**config.mk**
```make
export PLATFORM = asap7
export DESIGN_NAME = debug_dump_sequencer
export DESIGN_NICKNAME = d
export VERILOG_FILES = /design/src/rtl/debug_pkg.sv /design/src/rtl/word_serializer.sv /design/src/rtl/debug_dump_sequencer.sv
export SDC_FILE = /design/constraint.sdc
export NUM_CORES = 1
export LEC_CHECK = 0
export BUFFER_PORTS_ARGS = -buffer_cell BUFx2_ASAP7_75t_R
export CORE_ASPECT_RATIO = 0.6
export CORE_MARGIN = 1.2
export CORE_UTILIZATION = 30
export CORNER = BC
export DETAILED_ROUTE_END_ITERATION = 12
export PLACE_DENSITY = 0.54
export SKIP_CTS_REPAIR_TIMING = 1
export SYNTH_ARGS = -nofsm -noshare
export SYNTH_HDL_FRONTEND = slang
export SYNTH_SLANG_ARGS = --single-unit
```
**constraint.sdc**
```tcl
# times in ps, capacitances in fF
create_clock -name i_clock -period 450 [get_ports i_clock]
set_input_delay 22.5 -clock i_clock [delete_from_list [all_inputs] [get_ports i_clock]]
set_output_delay 22.5 -clock i_clock [all_outputs]
set_load 5 [all_outputs]
```
**src/rtl/debug_pkg.sv**
```systemverilog
// Shared encodings and byte counts for the debug dump sequencer.
// DEBUG_DUMP_CHECKSUM_EN adds the trailing XOR checksum states.
package debug_pkg;

  localparam int PC_BYTES = 4;
  localparam int RB_COUNT = 32;
  localparam int DM_COUNT = 128;
  localparam int CK_WIDTH = 8;

  typedef enum logic [3:0] {
    IDLE,
    PC_SEND,
    PC_WAIT,
    RB_READ,
    RB_LATCH,
    RB_SEND,
    RB_WAIT,
    DM_READ,
    DM_LATCH,
    DM_SEND,
    DM_WAIT,
`ifdef DEBUG_DUMP_CHECKSUM_EN
    CK_SEND,
    CK_WAIT,
`endif
    DONE
  } state_t;

  function automatic logic is_send(state_t s);
    return (s == PC_SEND) || (s == RB_SEND) || (s == DM_SEND);
  endfunction

endpackage

```
**src/rtl/word_serializer.sv**
```systemverilog
// Picks one byte of a word, least-significant byte at index 0.
// Pure combinational slice used by the dump sequencer.
module word_serializer #(
  parameter int BYTE  = 8,
  parameter int DWORD = 32,
  parameter int IDXW  = $clog2(DWORD / BYTE)
) (
  input  logic [DWORD-1:0] word,
  input  logic [IDXW-1:0]  idx,
  output logic [BYTE-1:0]  byte_out
);

  always_comb begin
    byte_out = word[idx*BYTE +: BYTE];
  end

endmodule

```
**src/rtl/debug_dump_sequencer.sv**
```systemverilog
// Streams PC, register bank and data memory over a UART, LSB first.
// DEBUG_DUMP_CHECKSUM_EN appends one XOR checksum byte.
module debug_dump_sequencer
  import debug_pkg::*;
#(
  parameter int BYTE    = 8,
  parameter int DWORD   = 32,
  parameter int ADDR    = 7,
  parameter int RB_ADDR = 5
) (
  input  logic               i_clock,
  input  logic               i_reset,
  input  logic               i_start,
  input  logic               i_tx_done,
  input  logic [DWORD-1:0]   i_pc_value,
  input  logic [DWORD-1:0]   i_rb_data,
  input  logic [BYTE-1:0]    i_dm_data,
  output logic [RB_ADDR-1:0] o_rb_addr,
  output logic               o_rb_enable,
  output logic               o_rb_read_enable,
  output logic [ADDR-1:0]    o_dm_addr,
  output logic               o_dm_enable,
  output logic               o_dm_read_enable,
  output logic [BYTE-1:0]    o_tx_data,
  output logic               o_tx_start,
  output logic               o_busy,
  output logic               o_done
);

  localparam int IDXW = $clog2(PC_BYTES);
  localparam logic [IDXW-1:0] IDX_LAST = IDXW'(PC_BYTES - 1);
  localparam logic [RB_ADDR-1:0] RB_LAST = RB_ADDR'(RB_COUNT - 1);
  localparam logic [ADDR-1:0] DM_LAST = ADDR'(DM_COUNT - 1);

  state_t state, state_n;
  logic [IDXW-1:0]    idx, idx_n;
  logic [RB_ADDR-1:0] rb_addr, rb_n;
  logic [ADDR-1:0]    dm_addr, dm_n;
  logic [DWORD-1:0]   word, word_n;
  logic [BYTE-1:0]    ser_byte;
  logic               rb_en, dm_en, tx_start, done;

  word_serializer #(
    .BYTE  (BYTE),
    .DWORD (DWORD),
    .IDXW  (IDXW)
  ) u_ser (
    .word     (word),
    .idx      (idx),
    .byte_out (ser_byte)
  );

`ifdef DEBUG_DUMP_CHECKSUM_EN
  logic [CK_WIDTH-1:0] ck, ck_n;
`endif

  always_ff @(posedge i_clock) begin
    if (i_reset) begin
      state   <= IDLE;
      idx     <= '0;
      rb_addr <= '0;
      dm_addr <= '0;
      word    <= '0;
`ifdef DEBUG_DUMP_CHECKSUM_EN
      ck      <= '0;
`endif
    end else begin
      state   <= state_n;
      idx     <= idx_n;
      rb_addr <= rb_n;
      dm_addr <= dm_n;
      word    <= word_n;
`ifdef DEBUG_DUMP_CHECKSUM_EN
      ck      <= ck_n;
`endif
    end
  end

  always_comb begin
    state_n  = state;
    idx_n    = idx;
    rb_n     = rb_addr;
    dm_n     = dm_addr;
    word_n   = word;
    rb_en    = 1'b0;
    dm_en    = 1'b0;
    tx_start = 1'b0;
    done     = 1'b0;
    unique case (state)
      IDLE: begin
        if (i_start) begin
          state_n = PC_SEND;
          word_n  = i_pc_value;
          idx_n   = '0;
          rb_n    = '0;
          dm_n    = '0;
        end
      end
      PC_SEND: begin
        tx_start = 1'b1;
        state_n  = PC_WAIT;
      end
      PC_WAIT: begin
        if (i_tx_done) begin
          if (idx == IDX_LAST) begin
            idx_n   = '0;
            rb_n    = '0;
            state_n = RB_READ;
          end else begin
            idx_n   = idx + 1'b1;
            state_n = PC_SEND;
          end
        end
      end
      RB_READ: begin
        rb_en   = 1'b1;
        state_n = RB_LATCH;
      end
      RB_LATCH: begin
        word_n  = i_rb_data;
        idx_n   = '0;
        state_n = RB_SEND;
      end
      RB_SEND: begin
        tx_start = 1'b1;
        state_n  = RB_WAIT;
      end
      RB_WAIT: begin
        if (i_tx_done) begin
          if (idx == IDX_LAST) begin
            idx_n = '0;
            if (rb_addr == RB_LAST) begin
              dm_n    = '0;
              state_n = DM_READ;
            end else begin
              rb_n    = rb_addr + 1'b1;
              state_n = RB_READ;
            end
          end else begin
            idx_n   = idx + 1'b1;
            state_n = RB_SEND;
          end
        end
      end
      DM_READ: begin
        dm_en   = 1'b1;
        state_n = DM_LATCH;
      end
      DM_LATCH: begin
        word_n  = DWORD'(i_dm_data);
        idx_n   = '0;
        state_n = DM_SEND;
      end
      DM_SEND: begin
        tx_start = 1'b1;
        state_n  = DM_WAIT;
      end
      DM_WAIT: begin
        // Stop at the last address rather than wrapping the counter.
        if (i_tx_done) begin
          if (dm_addr == DM_LAST) begin
`ifdef DEBUG_DUMP_CHECKSUM_EN
            state_n = CK_SEND;
`else
            state_n = DONE;
`endif
          end else begin
            dm_n    = dm_addr + 1'b1;
            state_n = DM_READ;
          end
        end
      end
`ifdef DEBUG_DUMP_CHECKSUM_EN
      CK_SEND: begin
        tx_start = 1'b1;
        state_n  = CK_WAIT;
      end
      CK_WAIT: begin
        if (i_tx_done) state_n = DONE;
      end
`endif
      DONE: begin
        done    = 1'b1;
        state_n = IDLE;
      end
      default: state_n = IDLE;
    endcase
  end

`ifdef DEBUG_DUMP_CHECKSUM_EN
  // Fold every data byte in as it is sent; cleared on each new dump.
  always_comb begin
    ck_n = ck;
    if (state == IDLE && i_start)
      ck_n = '0;
    else if (is_send(state))
      ck_n = ck ^ CK_WIDTH'(ser_byte);
  end

  always_comb begin
    o_tx_data = ser_byte;
    if (state == CK_SEND || state == CK_WAIT)
      o_tx_data = BYTE'(ck);
  end
`else
  always_comb begin
    o_tx_data = ser_byte;
  end
`endif

  always_comb begin
    o_rb_addr        = rb_addr;
    o_rb_enable      = rb_en;
    o_rb_read_enable = rb_en;
    o_dm_addr        = dm_addr;
    o_dm_enable      = dm_en;
    o_dm_read_enable = dm_en;
    o_tx_start       = tx_start;
    o_done           = done;
    o_busy           = (state != IDLE) && (state != DONE);
  end

endmodule

```
==> results of run 1 <==
[per-stage QoR]
stage	instance area, um2	worst slack, ps	utilization	hold slack (ps)
final	55.0	146	0.362	-1.45
after global routing	55.0	141	0.362	0.384
after CTS	55.0	156	0.362	-0.290
after detailed placement	54.1	154	0.356	44.6
after global placement	54.1	158	0.356	44.8
after floorplan	47.1	239	-	31.8
[logic make-up after synthesis]
group                     count (synthesis)
AOI/OAI and AO/OA                       136
xor gates and xnor gates                  1
buffers and inverters                    72
DFF                                      50
and+or+nand+nor                         137
[registers in the layout (all words and copies together), names as in the netlist]
| register | cells |
|---|---|
| idx | 2 |
| o_dm_addr | 7 |
| o_rb_addr | 5 |
| state | 4 |
| word | 32 |
[area by class of cell]
cell class                 instances  share of cell area
clock buffer                       8              0.0170
inverter                          40              0.0321
multi-input combinational        274               0.512
sequential                        50               0.265
tap                               70              0.0371
timing repair buffer             103               0.137
[Yosys cell counts]
cell type	count	area, um2
BUFx2	26	1.90
OR3x2	1	0.102
AND3x1	30	2.62
BUFx4f	1	0.117
OR3x1	11	0.962
OAI21x1	3	0.350
AO31x2	2	0.467
AOI22x1	1	0.146
DFFHQNx1	50	14.6
XOR2x2	1	0.160
NOR2x1	18	1.57
OR4x1	2	0.204
BUFx8	2	0.350
AND2x2	6	0.525
OA211x2	46	5.37
NAND2x1	45	3.94
AO221x1	2	0.292
AOI21x1	4	0.467
INVx1	39	1.71
OR3x4	1	0.131
NOR3x1	2	0.321
AND4x1	3	0.306
OR4x2	3	0.350
INVx2	1	0.0583
NAND3x1	1	0.160
OA21x2	4	0.408
OR5x1	6	0.700
OA22x2	1	0.146
OR2x4	2	0.233
AO32x1	1	0.117
AO21x1	55	4.81
AOI221x1	4	0.816
BUFx3	1	0.0875
BUFx6f	2	0.292
AO33x2	2	0.292
AND4x2	2	0.233
OR2x2	4	0.350
AO22x1	8	1.05
AO32x2	1	0.131
OAI22x1	2	0.292
[worst max path at each step]
stage / from / end / slack (ps) / depth (start not counted)
after CTS: state[3]$_SDFFE_PP0P_ / word[30]$_SDFFE_PP0P_ / 156 / 5
after floorplan: o_rb_addr[0]$_SDFFE_PP0P_ / o_dm_addr[3]$_SDFFE_PP0P_ / 239 / 5
after detailed placement: state[3]$_SDFFE_PP0P_ / word[30]$_SDFFE_PP0P_ / 154 / 5
after global routing: state[3]$_SDFFE_PP0P_ / word[30]$_SDFFE_PP0P_ / 141 / 5
after global placement: state[3]$_SDFFE_PP0P_ / word[30]$_SDFFE_PP0P_ / 158 / 5
final: state[3]$_SDFFE_PP0P_ / word[30]$_SDFFE_PP0P_ / 146 / 5
[per-layer routing]
layer  routed length (um)  vias to the layer above  track usage
M4                    130                       54       0.0219
M1                      -                     1572            -
M6                      0                        0            0
M3                    458                      274       0.0994
M7                      0                        -            0
M2                    627                     2123        0.188
M5                     40                        0       0.0164
[critical path: stages, from the launching register on]
cell and delay [ps]:
DFFHQNx1 69, INVx1 35, OR3x1 33, NAND3x2 84
AO221x1 37, AND3x1 18
[power breakdown]
part | switching (uW) | internal [uW]
Clock | 55.5 | 50.0
Sequential | 73.8 | 275
Combinational | 283 | 275
Total | 412 | 600
==> impl_metrics.env, run 1 <==
export IMPL_outcome="finished, violations left"
export IMPL_violations="negative hold slack"
export IMPL_critPathCaptureType="flip-flop"
export IMPL_seq_area_um2=14.6
export IMPL_postSynthAreaPerCell_um2=0.119
export IMPL_place_gp_congestion=0.561
export IMPL_die_w_um=18.6
export IMPL_synthSimpleGateAreaFrac=0.270
export IMPL_routed_wirelength_um=1260
export IMPL_skew_ps=2.59
export IMPL_fin_crit_sh=0.676
export IMPL_synth_cells=396
export IMPL_vias=4023
export IMPL_floorplan_initialDensity=0.310
export IMPL_hold_viol=3
export IMPL_irDropWorstVdd_v=0.00369
export IMPL_tritoncts="built"
export IMPL_cp_start_kind="flip-flop"
export IMPL_synth_warnings=1
export IMPL_slew_violations=0
export IMPL_portBuffers=102
export IMPL_worstPathMaxFanout=64
export IMPL_cp_data_arrival_time_ps=341
export IMPL_tightest_slew_ps=221
export IMPL_max_slew_margin=0.310
export IMPL_r2r_end="word[30]$_SDFFE_PP0P_"
export IMPL_row_count=35
export IMPL_wl_per_cell_um=2.30
export IMPL_nets=550
export IMPL_hp_start="i_reset"
export IMPL_htree_levels=2
export IMPL_synth_seq_area_share=0.310
export IMPL_drtIter0Drc=126
export IMPL_total_power_uw=1010
export IMPL_vias_per_cell=7.38
export IMPL_synth_comb_area_leader="compound AO/OA/AOI/OAI gates"
export IMPL_grt_pass1_wl_um=1910
export IMPL_min_path_type="in2reg"
export IMPL_tns_ps=0
export IMPL_synth_distinct_cells=40
export IMPL_core_region_area_um2=152
export IMPL_required_ps=487
export IMPL_clk_pin_slew_worst_paths_ps=22
export IMPL_dp_cells=537
export IMPL_area_growth_pct=16.7
export IMPL_final_cell_mix="103 x BUFx2, 55 x AO21x1, 50 x DFFHQNx1"
export IMPL_grt_overflow_total=0
export IMPL_r2r_start="state[3]$_SDFFE_PP0P_"
export IMPL_dieArea_um2=225
export IMPL_antenna_left=0
export IMPL_final_layout_size_suffix_gt1_frac=0.398
export IMPL_powerDensity_mw_per_mm2=18400
export IMPL_grt_use_total=0.0660
export IMPL_whs_endpoint="o_rb_addr[0]$_SDFFE_PP0P_"
export IMPL_hpwl_um=916
export IMPL_cts_buffer_depth=2
export IMPL_clock_latency_ps=44
export IMPL_timing_final_crit_period_ps=304
export IMPL_synthXorXnorAreaFrac=0.00340
export IMPL_grt_pass1_vias=3645
export IMPL_diodes=0
export IMPL_final_common_cell="BUFx2"
export IMPL_fill_cells=813
export IMPL_cts_sinks=50
export IMPL_io_pins=103
export IMPL_synth_compound_area_share=0.322
export IMPL_synth_fp_nets=472
export IMPL_drv_cap=0
export IMPL_crit_type="reg2reg"
export IMPL_synth_fa_ha_area_frac=0
export IMPL_grt_max_degree=65
export IMPL_drt_first_pass_iters=5
export IMPL_fmax_mhz=3290
export IMPL_cts_root_buf="BUFx4"
export IMPL_die_h_um=12.1
export IMPL_reg2reg_depth=5
export IMPL_stdcell_count=545
export IMPL_setup_violations=0
export IMPL_rrSetupSlack_ps=146
export IMPL_min_path_cells=2
export IMPL_syn_area_um2=47.1
export IMPL_synth_seq_cells=50
export IMPL_rsz0062_at_grt="no"
export IMPL_cts_buffers=5
export IMPL_fin_hold_ws_ps=-1.45
export IMPL_p_leak_uw=0.0337
export IMPL_multi_input_comb_area_um2=28.2
export IMPL_drc=0
Power figures use the tool's default switching activity.
==> run 2: changes to the inputs <==
--- a/config.mk
+++ b/config.mk
@@ -11,7 +11,7 @@
 export CORE_UTILIZATION = 30
 export CORNER = BC
 export DETAILED_ROUTE_END_ITERATION = 12
-export PLACE_DENSITY = 0.54
+export PLACE_DENSITY = 0.56
 export SKIP_CTS_REPAIR_TIMING = 1
 export SYNTH_ARGS = -nofsm -noshare
 export SYNTH_HDL_FRONTEND = slang
==> constraint.sdc (replaced) <==
# times in ps, capacitances in fF
create_clock -name i_clock -period 250 [get_ports i_clock]
set_input_delay 12.5 -clock i_clock [delete_from_list [all_inputs] [get_ports i_clock]]
set_output_delay 12.5 -clock i_clock [all_outputs]
set_load 5 [all_outputs]
==> run 2 against run 1 <==
The flow now finishes without violations. Clock power increased by 110%. Power increased by 85%. Cell area increased by 7.3%. Hold slack improved by 2.3 ps. Sequential power increased by 75%.
==> impl_metrics.env, run 2 (synthesized netlist as in run 1, its figures left out) <==
export IMPL_powerDensity_mw_per_mm2=31700
export IMPL_skew_ps=2.67
export IMPL_largest_register="word"
export IMPL_grt_max_degree=35
export IMPL_drtIter0Drc=154
export IMPL_routed_wirelength_um=1260
export IMPL_hpwl_um=951
export IMPL_irDropWorstVdd_v=0.0111
export IMPL_grt_overflow_total=0
export IMPL_wl_m3_um=470
export IMPL_dp_cells=551
export IMPL_drt_first_pass_iters=4
export IMPL_fill_cells=783
export IMPL_stdcell_count=590
export IMPL_grt_use_total=0.0650
export IMPL_final_common_cell="BUFx2"
export IMPL_tritoncts="built"
export IMPL_drc=0
export IMPL_wl_per_cell_um=2.14
export IMPL_clk_pin_slew_worst_paths_ps=23
export IMPL_fmax_mhz=4380
export IMPL_vias=4156
export IMPL_r2r_end="o_dm_addr[3]$_SDFFE_PP0P_"
export IMPL_final_layout_size_suffix_gt1_frac=0.450
export IMPL_rrSetupSlack_ps=22
export IMPL_worstPathMaxFanout=12
export IMPL_reg2reg_depth=5
export IMPL_slew_violations=0
export IMPL_cts_sinks=50
export IMPL_cp_start_kind="flip-flop"
export IMPL_rsz0062_at_grt="no"
export IMPL_io_pins=103
export IMPL_floorplan_initialDensity=0.310
export IMPL_r2r_start="state[0]$_SDFFE_PP0P_"
export IMPL_max_slew_margin=0.702
export IMPL_area_growth_pct=25.3
export IMPL_vias_per_cell=7.04
export IMPL_required_ps=295
export IMPL_htree_levels=2
export IMPL_crit_path_frequent_cell="NOR2x1"
export IMPL_diodes=0
export IMPL_hold_viol=0
export IMPL_clock_latency_ps=45
export IMPL_cpMaxStageDelayCell="DFFHQNx1"
export IMPL_min_path_cells=3
export IMPL_slowest_delay_ps=68
export IMPL_row_count=35
export IMPL_critPathCaptureType="flip-flop"
export IMPL_cts_buffer_depth=2
export IMPL_p_leak_uw=0.0371
export IMPL_die_w_um=18.6
export IMPL_utilization=0.388
export IMPL_portBuffers=102
export IMPL_wl_m4_um=143
export IMPL_path_cells="INVx1 -> OR4x2 -> NOR2x1 -> NOR2x1 -> AO33x2"
export IMPL_fin_crit_sh=0.913
export IMPL_die_h_um=12.1
export IMPL_timing_final_crit_period_ps=228
export IMPL_setup_violations=0
export IMPL_outcome="complete, no violations"
export IMPL_place_area_um2=55.4
export IMPL_nets=595
export IMPL_stdcell_area_um2=59.0
export IMPL_antenna_left=0
export IMPL_core_region_area_um2=152
export IMPL_cp_data_arrival_time_ps=274
export IMPL_cts_buffers=5
export IMPL_whs_endpoint="word[7]$_SDFFE_PP0P_"
export IMPL_min_path_type="in2reg"
export IMPL_hp_start="i_pc_value[7]"
export IMPL_critPathBufInv=1
export IMPL_grt_pass1_wl_um=1890
export IMPL_tns_ps=0
export IMPL_place_gp_congestion=0.543
export IMPL_tightest_slew_ps=95.2
export IMPL_grt_pass1_vias=3624
export IMPL_cts_root_buf="BUFx4"
export IMPL_largest_reg_flops=32
export IMPL_crit_type="reg2reg"
export IMPL_dieArea_um2=225
export IMPL_cp_top_family="simple AND/OR/NAND/NOR gates"
export IMPL_drv_cap=0
export IMPL_wl_m2_um=604
export IMPL_final_cell_mix="133 x BUFx2, 55 x AO21x1, 50 x DFFHQNx1"
## run 2: final cells by class
| class | count | area, um2 | area share |
|---|---|---|---|
| Timing Repair Buffer | 148 | 11.1 | 0.188 |
| Tap cell | 70 | 2.04 | 0.0346 |
| Sequential cell | 50 | 14.6 | 0.247 |
| Clock buffer | 6 | 0.948 | 0.0161 |
| Multi-Input combinational cell | 274 | 28.2 | 0.477 |
| Clock inverter | 2 | 0.423 | 0.00716 |
| Inverter | 40 | 1.76 | 0.0299 |
## run 2: tightest hold or removal path, stage by stage
cell,delay [ps]
BUFx2,10
AO21x1,14
OA211x2,21
## run 2: worst max-delay path by stage
stage	cells past startpoint	start	slack [ps]	end
3_5_place_dp	5	state[0]$_SDFFE_PP0P_	21	o_dm_addr[3]$_SDFFE_PP0P_
3_3_place_gp	5	state[3]$_SDFFE_PP0P_	24	o_dm_addr[3]$_SDFFE_PP0P_
6_report	5	state[0]$_SDFFE_PP0P_	22	o_dm_addr[3]$_SDFFE_PP0P_
4_1_cts	5	state[0]$_SDFFE_PP0P_	26	o_dm_addr[3]$_SDFFE_PP0P_
2_1_floorplan	5	o_rb_addr[0]$_SDFFE_PP0P_	39	o_dm_addr[3]$_SDFFE_PP0P_
5_1_grt	5	state[0]$_SDFFE_PP0P_	14	o_dm_addr[3]$_SDFFE_PP0P_
## run 2: power by group
part / internal, uW / switching [uW]
logic: 498 / 538
registers: 495 / 115
clock network: 109 / 116
total: 1100 / 769
## run 2: per-layer routing
| metal | part of all wire | GRT usage | vias up |
|---|---|---|---|
| M4 | 0.11 | 0.0284 | 48 |
| M3 | 0.37 | 0.0951 | 246 |
| M5 | 0.034 | 0.0170 | 0 |
| M6 | 0 | 0 | 0 |
| M7 | 0 | 0 | - |
| M2 | 0.48 | 0.182 | 2200 |
| M1 | - | - | 1662 |
## run 2: through the flow
stage / hold slack (ps) / total power (uW) / worst slack (ps)
global placement: 37.7 / 1640 / 23.8
detailed placement: 38.2 / 1640 / 20.6
global route: 0.123 / 1940 / 14.5
CTS: -12.7 / 1860 / 26.2
finish: 0.865 / 1870 / 21.7
floorplan: 21.8 / 1490 / 39.1
==> run 3: changes to the inputs <==
==> constraint.sdc (replaced) <==
# times in ps, capacitances in fF
create_clock -name i_clock -period 210 [get_ports i_clock]
set_input_delay 10.5 -clock i_clock [delete_from_list [all_inputs] [get_ports i_clock]]
set_output_delay 10.5 -clock i_clock [all_outputs]
set_load 5 [all_outputs]
==> run 3 against run 2 <==
Clock skew grew 0.74 ps. Sequential cell count did not move. Critical path depth is 1 higher. First-iteration DRC count fell by 20%. Final cell count grew 4.2%. Via count is 3.6% higher. Critical endpoint is now o_dm_addr[5]$_SDFFE_PP0P_. Non-clock buffer count grew 25. Clock power is 4% higher. Die area is the same. Clock-buffer cell count unchanged. Critical path type unchanged. Setup slack worse by 19 ps. Global-route usage is 0.13 points higher.
==> impl_metrics.env, run 3 (synthesized netlist as in run 1, its figures left out) <==
export IMPL_largest_register="word"
export IMPL_clk_pin_slew_worst_paths_ps=24
export IMPL_routed_wirelength_um=1290
export IMPL_crit_path_frequent_cell="OR5x1"
export IMPL_core_region_area_um2=152
export IMPL_die_w_um=18.6
export IMPL_outcome="complete, no violations"
export IMPL_setup_violations=0
export IMPL_htree_levels=2
export IMPL_seqPwrFrac=0.305
export IMPL_diodes=0
export IMPL_p_clk_frac=0.101
export IMPL_fmax_mhz=4820
export IMPL_p_int_uw=1370
export IMPL_fill_cells=766
export IMPL_place_gp_congestion=0.559
export IMPL_cp_top_family="simple AND/OR/NAND/NOR gates"
export IMPL_grt_pass1_vias=3761
export IMPL_combPwrFrac=0.594
export IMPL_io_pins=103
export IMPL_dieArea_um2=225
export IMPL_die_h_um=12.1
export IMPL_grt_max_degree=35
export IMPL_utilization=0.405
export IMPL_cp_depth=6
export IMPL_drtIter0Drc=123
export IMPL_row_count=35
export IMPL_portBuffers=102
export IMPL_final_cell_mix="134 x BUFx2, 55 x AO21x1, 46 x OA211x2, 46 x DFFHQNx1, 45 x NAND2x1"
export IMPL_fin_crit_sh=0.987
export IMPL_tightest_slew_ps=77.8
export IMPL_critPathCaptureType="flip-flop"
export IMPL_critPathBufInv=1
export IMPL_floorplan_initialDensity=0.310
export IMPL_cp_start_kind="flip-flop"
export IMPL_min_path_cells=3
export IMPL_cts_buffers=5
export IMPL_cts_root_buf="BUFx4"
export IMPL_total_power_uw=2310
export IMPL_final_common_cell="BUFx2"
export IMPL_drc=0
export IMPL_slowest_delay_ps=42
export IMPL_path_cells="OR5x1 -> OR5x1 -> AO31x2 -> BUFx3 -> OR3x1 -> AOI221x1"
export IMPL_hold_viol=0
export IMPL_worstPathMaxFanout=7
export IMPL_drt_first_pass_iters=4
export IMPL_wl_per_cell_um=2.10
export IMPL_grt_use_total=0.0663
export IMPL_grt_pass1_wl_um=1950
export IMPL_tritoncts="built"
export IMPL_largest_reg_flops=32
export IMPL_final_layout_size_suffix_gt1_frac=0.488
export IMPL_reg2reg_depth=6
export IMPL_powerDensity_mw_per_mm2=37600
export IMPL_vias_per_cell=7.00
export IMPL_switching_share=0.406
export IMPL_clock_latency_ps=45
export IMPL_irDropWorstVdd_v=0.0101
export IMPL_tns_ps=0
export IMPL_vias=4304
export IMPL_timing_final_crit_period_ps=207
export IMPL_cp_data_arrival_time_ps=241
export IMPL_nets=620
export IMPL_wl_m3_um=476
export IMPL_cpMaxStageDelayCell="DFFHQNx1"
export IMPL_multi_input_comb_area_um2=28.2
export IMPL_area_growth_pct=30.7
export IMPL_min_path_type="in2reg"
export IMPL_wl_m4_um=137
export IMPL_max_slew_margin=0.757
export IMPL_cts_buffer_depth=2
export IMPL_p_leak_uw=0.0409
export IMPL_crit_type="reg2reg"
export IMPL_cts_sinks=50
export IMPL_required_ps=243
export IMPL_grt_overflow_total=0
export IMPL_seq_area_um2=14.6
export IMPL_wl_m2_um=640
export IMPL_p_sw_uw=941
export IMPL_antenna_left=0
export IMPL_skew_ps=3.41
export IMPL_drv_cap=0
export IMPL_hpwl_um=979
export IMPL_slew_violations=0
==> run 3: stage by stage <==
stage | setup slack, ps | hold slack, ps | std cells | area (um2)
6_report | 2.68 | 1.98 | 615 | 61.6
5_1_grt | -0.757 | 0.783 | 615 | 61.6
4_1_cts | -9.73 | -8.25 | 577 | 58.5
3_5_place_dp | 3.44 | 41.9 | 569 | 57.3
3_3_place_gp | 4.65 | 41.8 | 569 | 57.3
2_1_floorplan | 1.33 | 19.8 | 396 | 47.1
==> run 3: area by class of cell <==
type / instances / area share
repair buffers: 173 / 0.223
clock inverters: 2 / 0.00710
flip-flops and latches: 50 / 0.238
clock buffers: 6 / 0.0121
inverters: 40 / 0.0291
well taps: 70 / 0.0331
multi-input cells: 274 / 0.457
==> run 3: power by group through the flow <==
| stage | combinational, uW | sequential, uW | clock, uW |
|---|---|---|---|
| floorplan | 1080 | 698 | 0 |
| global placement | 1310 | 719 | 0 |
| detailed placement | 1320 | 720 | 0 |
| CTS | 1320 | 705 | 237 |
| global route | 1430 | 717 | 245 |
| finish | 1370 | 707 | 234 |
==> run 3: routing by layer <==
layer,track usage,vias to the layer above,part of all wire
M5,0.0161,2,0.029
M4,0.0238,44,0.11
M2,0.189,2281,0.49
M6,0,0,0
M7,0,-,0
M1,-,1712,-
M3,0.0984,265,0.37
==> run 3: worst min-delay path, delay by kind of cell <==
family                 cells  cell delay [ps]
buffers and inverters      1               11
AO/OA/AOI/OAI              2               38
==> run 3: final timing paths <==
path                                                 from                         to  slack [ps]
worst max-delay path            o_rb_addr[3]$_SDFFE_PP0P_  o_dm_addr[5]$_SDFFE_PP0P_           3
worst max register to register  o_rb_addr[3]$_SDFFE_PP0P_  o_dm_addr[5]$_SDFFE_PP0P_           3
worst min register to register      word[30]$_SDFFE_PP0P_      word[30]$_SDFFE_PP0P_          47
worst min-delay path                        i_pc_value[0]       word[0]$_SDFFE_PP0P_           2
